File: src/rtl/spi_config_bank.sv
// spi_config_bank: per-channel SPI mode/width configuration with shadow registers.
// Writes land in a per-channel shadow and are committed to the active registers
// when that channel's SPI engine is idle, so a frame never sees its mode change.
//
// Ports:
//   clk, rst_n      clock (posedge) and asynchronous active-low reset
//   config_req      write request; accepted when config_ack is low
//   config_ch       target channel of the write
//   config_data     {cpol, cpha, spi_width} to write
//   config_ack      one-cycle acknowledge, the cycle after acceptance
//   config_err      one-cycle error flag alongside config_ack
//   ch_busy         per-channel frame-in-progress from the SPI engines
//   cpol, cpha      active clock polarity / phase per channel
//   spi_width       active width per channel, channel i at [i*W +: W]
//   pending         shadow holds an uncommitted value, per channel
//   rd_ch           readback channel select
//   rd_data         registered {pending, cpol, cpha, spi_width} of rd_ch
module spi_config_bank #(
    parameter int unsigned SPI_MAX_WIDTH_LOG = 4,
    parameter int unsigned CH_NUM            = 4,
    parameter int unsigned CH_LOG            = 2
) (
    input  logic                                clk,
    input  logic                                rst_n,
    input  logic                                config_req,
    input  logic [CH_LOG-1:0]                   config_ch,
    input  logic [SPI_MAX_WIDTH_LOG+1:0]        config_data,
    output logic                                config_ack,
    output logic                                config_err,
    input  logic [CH_NUM-1:0]                   ch_busy,
    output logic [CH_NUM-1:0]                   cpol,
    output logic [CH_NUM-1:0]                   cpha,
    output logic [CH_NUM*SPI_MAX_WIDTH_LOG-1:0] spi_width,
    output logic [CH_NUM-1:0]                   pending,
    input  logic [CH_LOG-1:0]                   rd_ch,
    output logic [SPI_MAX_WIDTH_LOG+2:0]        rd_data
);

    localparam int unsigned W     = SPI_MAX_WIDTH_LOG;
    localparam int unsigned CFG_W = SPI_MAX_WIDTH_LOG + 2;
    localparam int unsigned RD_W  = SPI_MAX_WIDTH_LOG + 3;

    logic [CFG_W-1:0]      shadow_q [CH_NUM];
    logic [CFG_W-1:0]      shadow_d [CH_NUM];
    logic [CH_NUM-1:0]     pending_d;
    logic [CH_NUM-1:0]     cpol_d;
    logic [CH_NUM-1:0]     cpha_d;
    logic [CH_NUM*W-1:0]   spi_width_d;
    logic [RD_W-1:0]       rd_data_d;
    logic                  config_ack_d;
    logic                  config_err_d;

    logic                  accept;
    logic                  ch_ok;
    logic                  width_ok;
    logic                  legal;

    // Request decode: the ack cycle blocks acceptance, giving one accept per two cycles.
    always_comb begin
        accept       = config_req && !config_ack;
        ch_ok        = 32'(config_ch) < CH_NUM;
        width_ok     = config_data[W-1:0] != '0;
        legal        = accept && ch_ok && width_ok;
        config_ack_d = accept;
        config_err_d = accept && !legal;
    end

    // Commit and shadow write per channel. Commit reads the old shadow, so a
    // same-edge write leaves the new value pending for the next idle edge.
    always_comb begin
        shadow_d    = shadow_q;
        pending_d   = pending;
        cpol_d      = cpol;
        cpha_d      = cpha;
        spi_width_d = spi_width;
        for (int unsigned i = 0; i < CH_NUM; i++) begin
            if (pending[i] && !ch_busy[i]) begin
                cpol_d[i]            = shadow_q[i][CFG_W-1];
                cpha_d[i]            = shadow_q[i][CFG_W-2];
                spi_width_d[i*W +: W] = shadow_q[i][W-1:0];
                pending_d[i]         = 1'b0;
            end
            if (legal && (config_ch == CH_LOG'(i))) begin
                shadow_d[i]  = config_data;
                pending_d[i] = 1'b1;
            end
        end
    end

    // Readback mux over pre-update state; out-of-range channels read as zero.
    always_comb begin
        rd_data_d = '0;
        for (int unsigned i = 0; i < CH_NUM; i++) begin
            if (rd_ch == CH_LOG'(i)) begin
                rd_data_d = {pending[i], cpol[i], cpha[i], spi_width[i*W +: W]};
            end
        end
    end

    // State and output registers.
    always_ff @(posedge clk or negedge rst_n) begin
        if (!rst_n) begin
            for (int unsigned i = 0; i < CH_NUM; i++) begin
                shadow_q[i] <= '0;
            end
            pending    <= '0;
            cpol       <= '0;
            cpha       <= '0;
            spi_width  <= '0;
            rd_data    <= '0;
            config_ack <= 1'b0;
            config_err <= 1'b0;
        end else begin
            for (int unsigned i = 0; i < CH_NUM; i++) begin
                shadow_q[i] <= shadow_d[i];
            end
            pending    <= pending_d;
            cpol       <= cpol_d;
            cpha       <= cpha_d;
            spi_width  <= spi_width_d;
            rd_data    <= rd_data_d;
            config_ack <= config_ack_d;
            config_err <= config_err_d;
        end
    end

endmodule

File: config.mk
export PLATFORM = asap7
export DESIGN_NAME = spi_config_bank
export DESIGN_NICKNAME = d
export VERILOG_FILES = /design/src/rtl/spi_config_bank.sv
export SDC_FILE = /design/constraint.sdc
export NUM_CORES = 1
export LEC_CHECK = 0
export BUFFER_PORTS_ARGS = -buffer_cell BUFx2_ASAP7_75t_R
export CAP_MARGIN = 5
export CORE_MARGIN = 1
export CORE_UTILIZATION = 35
export CORNER = BC
export CTS_CLUSTER_SIZE = 24
export DETAILED_ROUTE_END_ITERATION = 12
export GPL_ROUTABILITY_DRIVEN = 0
export HOLD_SLACK_MARGIN = 15.0
export SYNTH_ARGS = -nofsm -noshare
export SYNTH_HDL_FRONTEND = slang
export SYNTH_SLANG_ARGS = --single-unit
export TNS_END_PERCENT = 1
File: constraint.sdc
# times in ps, capacitances in fF
create_clock -name clk -period 141 [get_ports clk]
set_clock_uncertainty 5 [all_clocks]
set_input_delay 28.2 -clock clk [delete_from_list [all_inputs] [get_ports clk]]
set_output_delay 28.2 -clock clk [all_outputs]
set_load 1 [all_outputs]
### Word-level counts from Yosys, hierarchy flattened

Index checks and enable logic that the tools add are counted.
Widths: inputs -> output; s select.

| operators by class | value |
|---|---|
| eq/ne operators | 6 |
| muxes and demuxes | 12 |
| reduce and logical (&&, ||, !) cells | 24 |

Operator list:

| kind | number |
|---|---|
| $mux 7 | 4 |
| $logic_and 1x1->1 | 11 |
| $eq 2x2->1 const B | 4 |
| $mux 1 | 8 |
| $reduce_bool 2->1 | 4 |
| $logic_not 1->1 | 6 |
| $eq 2x1->1 const B | 2 |
| $logic_not 2->1 | 2 |
| $reduce_bool 4->1 | 1 |

| word-level totals | value |
|---|---|
| flip-flop bits (word level) | 61 |
| input port bits | 17 |
| output and inout bits | 37 |
| logic and storage cells | 65 |

### Logic depth before layout (Yosys ltp)

Gate-level depths: netlist of run 1.

| depth | value |
|---|---|
| depth in word-level cells | 5 |
| mapped depth | 5 |
| gate-level depth less buffers | 4 |

### Worst setup path before layout of run 1

No wires, ideal clock.

| timing path | value |
|---|---|
| path kind | flip-flop to flip-flop |
| from | register config_ack |
| to | register shadow_q[19] (netlist bit) |
| library setup time | 14.6 ps |
| data arrival time | 128.8 ps |
| required time | 121.4 ps |
| slack | -7.4 ps |
| stages on the path, launching flop included | 5 |
| path buffers | 1 |
| period minus slack after synthesis | 148.4 ps |
| cell sequence | DFFASRHQNx1 > AND2x4 > AND4x2 > BUFx6f > OA21x2 |

| between the ends | value |
|---|---|
| cells in the longest elaborated chain, start to end | 4 |

RTL lines:

| element | line | source |
|---|---|---|
| start: declaration | 28 | `output logic config_ack,` |
| start signal: assignment | 122 | `config_ack <= config_ack_d;` |
| $logic_not 1->1 | 60 | `accept = config_req && !config_ack;` |
| $logic_and 1x1->1 | 60 |  |
| net accept | 53 | `logic accept;` |
| $logic_and 1x1->1 | 63 | `legal = accept && ch_ok && width_ok;` |
| $logic_and 1x1->1 | 83 | `if (legal && (config_ch == CH_LOG'(i))) begin` |
| end signal: indexed assignment | 115 | `shadow_q[i] <= shadow_d[i];` |
| end: declaration | 43 | `logic [CFG_W-1:0] shadow_q [CH_NUM];` |

The timed path passes the listed nets, and every way through them passes these cells.
A chain may end at the register's enable or synchronous reset.

### Worst setup path after layout of run 1

| timing path | value |
|---|---|
| from | register config_ack |
| to | register shadow_q[11] (netlist bit) |

Same word-level chain as after synthesis.

==> flow_summary.ini, run 1 <==
[outcome]
outcome = complete, but fails checks
violations = setup timing

[yosys]
yosysSeqAreaShare_pct = 58.2
postSynth.asyncResetShare_pct = 100
yosysTopAreaCell = DFFASRHQNx1
yosys-top-cells-area = DFFASRHQNx1 58%, AO21x1 8.6%, NAND2x1 7.7%, NOR2x1 7.0%, OA21x2 6.9%
yosys_register_bits = 61
syn_inst = 263
ys.flop_type = DFFASRHQNx1
syn_area_per_cell_sq_um = 0.151
ys_types = 15
yosysTopAreaCellShare_pct = 58.2
synth_area_sq_um = 39.7
synth.most_common_cell = DFFASRHQNx1
ys_warn_count = 1
ys_top_cells_by_count = 61 x DFFASRHQNx1, 43 x INVx1, 39 x AO21x1

[layout]
seq_area_sq_um = 23.1
fin_nets = 455
fin_area_sq_um = 55.0
fin_cells = 521
areaGrowthSynthToFinish_pct = 38.4
drive_above_1_share_pct = 42.0
n_antenna_cell = 0
multi_input_area_sq_um = 13.8
fillCellCount = 598

[drt]
wl_per_cell_microns = 1.58
drcViolationCount = 0
dr.pass1.iters = 3
ant_nets = 0
finalWirelength_microns = 821
dr_total_vias = 2820
viasPerCell = 5.41
drt_iter0_drc = 79

[floorplanning]
rows = 39
die_y_microns = 12.7
ios = 54
initial_core_util_pct = 35.6
core_sq_um = 111
die_w_microns = 12.7
dieArea_sq_um = 160

[timing]
period_needed_ps = 161
setup-violations-final = 64
setup_slack_ps = -20.2
finalCritPeriodShare_pct = 114
worst_pin_slew_ps = 47.0
slew_headroom_pct = 85.3
final_hold_viol_count = 0
final-max-slew-violation-count = 0
rsz0062_at_grt = true
fmax_ghz = 6.20

[clock_network]
cts_root_buf = BUFx2
cts.path.max_buffers = 2
htree_levels = 3
tritoncts = done
clock_sinks = 61
cts-buffers-inserted = 9
clk_pin_slew_ps = 24
clk_latency_ps = 45

[power]
p_total_uw = 2060
peakVddDrop_mv = 12.5
power.leakage_uw = 0.0268
power.density_nw_per_um2 = 37500

[flow_run]
maxCapViolCount = 0

[global_route]
grt_pass1_vias = 2679
grt_max_degree = 25
grt_pass1_wl_mm = 1.33
track_usage_pct = 6.55
gr-total-overflow = 0

[worst_setup_path]
critPathKind = reg2reg
critPathMaxFanout = 13
critPathCaptureType = register
arrival_ps = 198
required_ps = 178
start_kind = register

[hold_path]
min_path_type = in2reg

[place]
hpwl_microns = 600
postPlaceCellArea_sq_um = 49.3
port_buffers = 53
placed_cells = 461
## flip-flops by register name, indices dropped and copies added, names as in the netlist
| register | flops |
|---|---|
| shadow_q | 24 |
| spi_width | 16 |
| rd_data | 7 |
| cpha | 4 |
| cpol | 4 |
| pending | 4 |
| config_ack | 1 |
| config_err | 1 |
## cells by family (layout without fill, tap and decap cells)
kind of cell    after synthesis  count (layout)  synth area share, %
simple gates                 75              75                 17.0
compound gates               73              73                 17.6
flops                        61              61                 58.2
buf+inv                      53             173                 7.12
other cells                   1              61                0.110
## metal layers
metal	wire length [microns]	vias to the layer above	global-route usage, %
M7	0	-	0
M6	0	0	0
M5	36	0	3.22
M4	54	41	1.62
M3	405	129	12.7
M2	324	1533	14.8
M1	-	1117	-
## final cells by class
class / instances / share of cell area [%]
flip-flops and latches: 61 / 42.0
multi-input cells: 148 / 25.1
repair buffers: 114 / 17.5
tie cells: 61 / 4.85
well taps: 78 / 4.14
inverters: 43 / 3.82
clock buffers: 13 / 2.20
clock inverters: 3 / 0.398
## power breakdown
part,switching [uW],leakage [uW],internal [uW],total [uW]
registers,121,0.00721,814,935
logic,287,0.0185,405,692
clock network,242,0.00101,193,434
## through the flow
step	TNS [ps]	hold WS [ps]	setup slack, ps	utilization, %
after detailed placement	-351	28.7	-21.6	44.2
final	-727	20.6	-20.2	49.3
after global placement	-323	28.9	-19.9	44.2
after floorplan	-106	6.30	-6.48	-
after CTS	-743	16.2	-20.7	49.0
after global routing	-1115	16.3	-27.4	49.3
## worst max-delay path: stages (launching register included)
cell	delay (ps)
DFFASRHQNx1	47
BUFx3	17
AND2x4	15
AND4x2	43
NOR2x1	12
AO21x1	17
## placed cells by master (no fill, tap or decap), types with 3 or more instances in the layout
cell type     n
TIEHIx1      61
BUFx2        64
AND4x2        3
DFFASRHQNx1  61
AO21x1       39
INVx1        28
OA21x2       27
BUFx6f        7
NOR2x1       32
INVx2        15
NAND2x1      35
BUFx3        54
INVx3         3
OA211x2       7
## path summary, 6_finish.rpt
path,slack (ps),endpoint,cells after the start,startpoint
worst max-delay path,-20,shadow_q[11],5,config_ack
worst min-delay path,21,config_err,5,config_data[2]
worst max register to register,-20,shadow_q[11],5,config_ack
worst min register to register,43,spi_width[1],2,shadow_q[19]
max in group asynchronous,85,spi_width[13],5,rst_n
min in group asynchronous,23,spi_width[3],5,rst_n
## what timing repair did
item | in CTS | in global routing
pin swaps | 19 | 1
hold endpoints to repair | 107 | 3
resized for setup | 47 | 10
setup buffers | 7 | 1
setup endpoints to repair | 63 | 69
hold buffers | 35 | 2
(Power assumes the default switching activity.)
==> run 2: changes to the inputs <==
Settings changed: ABC_AREA set to 1.
==> run 2 against run 1 <==
The flow still finishes with violations (setup timing). Utilization shrank 2.6 points. Area after synthesis grew 21%. Setup slack improved by 4.4 ps. Largest cell class unchanged. Die area grew 18%. First-iteration DRC count is 25% lower. Sequential cell count is the same. Non-clock buffer count rose by 1. Global-route usage fell by 0.27 points. Sequential power down 9.9%. Largest power group unchanged.
==> flow_summary.ini, run 2 <==
[worst_setup_path]
critPathMaxFanout = 2
crit_family = flip-flops
critPathCaptureType = output pin
required_ps = 108
path_cells = BUFx3, INVx2, BUFx3
cp_slowest_cell = DFFASRHQNx1
path_buf_inv = 3
critPathMostFrequentCell = BUFx3
worst_path_largest_cell_delay_ps = 45
start_kind = register
arrival_ps = 124
critPathKind = reg2out

[global_route]
grt_max_degree = 30
grt-busiest-layer = M2
grt_pass1_wl_mm = 1.48
grt_pass1_vias = 2994
track_usage_pct = 6.29
gr-total-overflow = 0
globalRoutem2Util_pct = 14.0
m4_usage_pct = 1.73
use_m3_pct = 12.6

[drt]
dr.pass1.iters = 4
drcViolationCount = 0
ant_nets = 0
wl_per_cell_microns = 1.58
dr_total_vias = 3089
viasPerCell = 5.29
finalWirelength_microns = 921
drt_iter0_drc = 59

[yosys]
yosysTopAreaCellShare_pct = 47.9
ys_types = 22
synth_area_sq_um = 48.3
ys_top_cells_by_count = 63 x INVx1, 61 x DFFASRHQNx1, 29 x NAND2x1
yosys-top-cells-area = DFFASRHQNx1 48%, NAND3x1 8.0%, OAI21x1 6.0%, INVx1 5.7%, NAND2x1 5.3%
ys.flop_type = DFFASRHQNx1
ys_warn_count = 1
yosys_register_bits = 61
postSynth.asyncResetShare_pct = 100
yosysTopAreaCell = DFFASRHQNx1
yosysSeqAreaShare_pct = 47.9
synth.most_common_cell = INVx1
syn_inst = 323
syn_area_per_cell_sq_um = 0.149

[timing]
fmax_ghz = 6.38
worst_pin_slew_ps = 57.8
slew_headroom_pct = 81.9
setup_slack_ps = -15.8
final.setup.tns_ps = -530
finalCritPeriodShare_pct = 111
period_needed_ps = 157
rsz0062_at_grt = true
setup-violations-final = 57
final_hold_viol_count = 0
final-max-slew-violation-count = 0

[floorplanning]
ios = 54
core_sq_um = 135
die_y_microns = 13.7
rows = 43
die_w_microns = 13.7
initial_core_util_pct = 35.6
dieArea_sq_um = 189

[clock_network]
tritoncts = done
clk_pin_slew_ps = 15
clk_latency_ps = 45
clock_sinks = 61
cts_root_buf = BUFx4
cts-buffers-inserted = 9
cts.path.max_buffers = 2
htree_levels = 3

[place]
hpwl_microns = 727
placed_cells = 535
port_buffers = 53
post-place-ws_ps = -4.38

[hold_path]
min_path_type = in2reg

[layout]
top_regs = shadow_q (24), spi_width (16), rd_data (7)
largest_reg_flops = 24
final_cell_mix = 61 x DFFASRHQNx1, 61 x TIEHIx1, 56 x BUFx3, 49 x INVx1, 47 x BUFx2
drive_above_1_share_pct = 38.2
fillCellCount = 703
final_util_pct = 46.8
n_antenna_cell = 0
fin_cells = 584
areaGrowthSynthToFinish_pct = 31.2
fin_nets = 510
largest-register = shadow_q

[outcome]
outcome = complete, but fails checks
violations = setup timing

[flow_run]
maxCapViolCount = 0

[power]
peakVddDrop_mv = 9.39
power.leakage_uw = 0.0306
power.density_nw_per_um2 = 32400
## run 2: cell families (layout without fill, tap and decap cells)
family                 count (synthesis)  after routing  synth area share, %
AND/OR/NAND/NOR                      102            102                 24.5
buffers and inverters                 91            206                 11.9
AO/OA/AOI/OAI                         68             68                 15.5
flip-flops                            61             61                 47.9
other                                  1             61               0.0906
## run 2: worst reg2reg max path: stages, from the launching register on
cell,delay [ps]
DFFASRHQNx1,44
BUFx3,17
NAND2x2,8
AOI21x1,21
BUFx6f,23
NAND3x1,14
NAND2x2,10
## run 2: worst paths after layout
path / slack (ps) / to / start / cells after the start
worst max-delay path: -16 / config_ack / config_ack / 3
worst min-delay path: 17 / config_ack / config_req / 5
worst max register to register: -14 / shadow_q[17] / config_ack / 6
worst min register to register: 37 / pending[1] / pending[1] / 1
max in group asynchronous: 60 / cpol[1] / rst_n / 7
min in group asynchronous: 28 / rd_data[5] / rst_n / 6
## run 2: power breakdown
| part | leakage [uW] | switching (uW) | internal, uW |
|---|---|---|---|
| combinational | 0.0225 | 375 | 340 |
| sequential | 0.00674 | 101 | 741 |
| clock | 0.00130 | 237 | 260 |
## run 2: layer usage
metal / share of wire (%) / wire length, microns
M4: 4.9 / 45
M3: 51 / 470
M6: 0 / 0
M7: 0 / 0
M2: 40 / 373
M5: 3.4 / 31
## run 2: area by class of cell
cell class | instances | area (sq um) | share of cell area, %
Clock inverter | 3 | 0.219 | 0.345
Tie cell | 61 | 2.67 | 4.21
Inverter | 75 | 3.72 | 5.87
Multi-Input combinational cell | 170 | 19.4 | 30.6
Tap cell | 86 | 2.51 | 3.96
Sequential cell | 61 | 23.1 | 36.5
Timing Repair Buffer | 115 | 10.2 | 16.1
Clock buffer | 13 | 1.47 | 2.33
## run 2: what timing repair did
item,4_1_cts,5_1_grt
cloned,0,1
pin swaps,0,3
resized for setup,44,14
hold buffers,27,3
hold endpoints to repair,80,7
setup endpoints to repair,53,66
setup buffers,1,1
## run 2: through the flow
| step | hold WS [ps] | total power [uW] | instance area [sq um] |
|---|---|---|---|
| 6_report | 16.9 | 2050 | 63.3 |
| 5_1_grt | 16.0 | 2130 | 63.3 |
| 4_1_cts | 15.3 | 2050 | 62.7 |
| 3_5_place_dp | 26.0 | 1500 | 58.2 |
| 3_3_place_gp | 26.6 | 1490 | 58.2 |
| 2_1_floorplan | 6.30 | 1290 | 50.9 |
==> run 3: changes to the inputs <==
Settings changed: CTS_BUF_LIST set to BUFx4_ASAP7_75t_R BUFx8_ASAP7_75t_R BUFx16f_ASAP7_75t_R, SLEW_MARGIN set to 20.
Clock period 141 ps to 135 ps, I/O delays scaled along.
==> run 3 against run 2 <==
Critical path type unchanged. Total power up 4.5%. Highest routed layer unchanged. The flow still finishes with violations (setup timing). Largest power group unchanged. Cell area down 0.21%. Combinational power up 3.9%. Die area unchanged. Sequential share of layout area up 0.076 points. Sequential power up 4.0%. Worst hold slack better by 0.19 ps.
==> flow_summary.ini, run 3 (same netlist as run 2, synthesis figures left out) <==
[timing]
rsz0062_at_grt = true
final-max-slew-violation-count = 0
hold-worst-slack_ps = 17.1
final.setup.tns_ps = -641
worst_pin_slew_ps = 66.3
slew_headroom_pct = 79.3
setup_slack_ps = -20.5
fmax_ghz = 6.43
final_hold_viol_count = 0
period_needed_ps = 156
finalCritPeriodShare_pct = 115
setup-violations-final = 64

[worst_setup_path]
reg2reg_slack_ps = -14
required_ps = 103
start_kind = register
critPathKind = reg2out
path_buf_inv = 3
critPathMostFrequentCell = BUFx3
crit_family = flip-flops
critPathMaxFanout = 2
critPathCaptureType = output pin
cp_slowest_cell = DFFASRHQNx1
worst_path_largest_cell_delay_ps = 45
arrival_ps = 124
path_cells = BUFx3, INVx2, BUFx3

[clock_network]
cts_root_buf = BUFx4
cts-buffers-inserted = 9
tritoncts = done
clock_sinks = 61
htree_levels = 3
cts.path.max_buffers = 2
clk_pin_slew_ps = 14
clk_latency_ps = 46

[place]
post-place-ws_ps = -10.1
hpwl_microns = 713
port_buffers = 53

[floorplanning]
dieArea_sq_um = 189
ios = 54
rows = 43
die_y_microns = 13.7
core_sq_um = 135
initial_core_util_pct = 35.6
die_w_microns = 13.7

[global_route]
track_usage_pct = 6.15
gr-total-overflow = 0
grt_max_degree = 34
grt_pass1_wl_mm = 1.47
grt_pass1_vias = 3027

[layout]
top_regs = shadow_q (24), spi_width (16), rd_data (7)
n_antenna_cell = 0
largest_reg_flops = 24
largest-register = shadow_q
areaGrowthSynthToFinish_pct = 30.9
final_cell_mix = 61 x DFFASRHQNx1, 61 x TIEHIx1, 52 x BUFx3, 50 x INVx1, 49 x BUFx2
fillCellCount = 713
multi_input_area_sq_um = 19.5
fin_nets = 509
seq_area_sq_um = 23.1
drive_above_1_share_pct = 37.7

[outcome]
violations = setup timing
outcome = complete, but fails checks

[power]
swShare_pct = 33.8
pwr-share-clk_pct = 24.6
peakVddDrop_mv = 9.37
power.leakage_uw = 0.0304
switchingPower_uw = 726
power_frac_comb_pct = 34.6
power.density_nw_per_um2 = 34000
power.internal_uw = 1420
pwr-share-seq_pct = 40.8

[flow_run]
maxCapViolCount = 0

[drt]
wl_per_cell_microns = 1.53
ant_nets = 0
viasPerCell = 5.39
dr_total_vias = 3139
drt_iter0_drc = 72
drcViolationCount = 0
dr.pass1.iters = 3
finalWirelength_microns = 892

[hold_path]
min_path_type = in2reg
run 3: area by class of cell:
cell class | instances | share of cell area [%]
clock buffers | 14 | 2.61
clock inverters | 1 | 0.0923
inverters | 75 | 5.86
multi-input cells | 170 | 30.8
flip-flops and latches | 61 | 36.6
well taps | 86 | 3.97
tie cells | 61 | 4.22
repair buffers | 114 | 15.9
run 3: final timing paths:
| kind | startpoint | end | cells after the start |
|---|---|---|---|
| setup / recovery | config_ack | config_ack | 3 |
| hold / removal | rd_ch[1] | rd_data[3] | 5 |
| setup reg to reg | config_ack | shadow_q[19] | 5 |
| hold reg to reg | pending[1] | pending[1] | 1 |
| max in group asynchronous | rst_n | shadow_q[8] | 7 |
| min in group asynchronous | rst_n | rd_data[2] | 6 |
run 3: power groups by stage:
stage / sequential (uW) / clock (uW) / combinational (uW)
floorplan: 867 / 0 / 479
global placement: 881 / 0 / 674
detailed placement: 882 / 0 / 680
CTS: 878 / 532 / 750
global route: 885 / 554 / 784
finish: 876 / 527 / 743
run 3: metal layers:
| layer | global-route usage (%) | wire length, microns |
|---|---|---|
| M7 | 0 | 0 |
| M6 | 0 | 0 |
| M5 | 2.74 | 32 |
| M4 | 1.19 | 59 |
| M3 | 12.0 | 444 |
| M2 | 14.3 | 356 |
run 3: repair_timing:
action / 4_1_cts / 5_1_grt
setup buffers: 0 / 0
endpoints found under the hold margin: 84 / 0
gates cloned: 0 / 0
pin swaps: 2 / 3
setup endpoints to repair: 62 / 65
hold buffers: 33 / 0
resized for setup: 50 / 1
run 3: metrics by stage:
stage	utilization, %	instance area [sq um]	instances	power [uW]
2_1_floorplan	-	50.9	383	1350
3_3_place_gp	43.0	58.2	534	1560
3_5_place_dp	43.0	58.2	534	1560
4_1_cts	46.6	63.1	582	2160
5_1_grt	46.7	63.2	582	2220
6_report	46.7	63.2	582	2150
run 3: worst register-to-register path, delay by kind of cell, from the launching register on:
kind                   cells  stage delay [ps]
flip-flops                 1               45
AND/OR/NAND/NOR            3               43
buffers and inverters      1               25
AO/OA/AOI/OAI              1               18
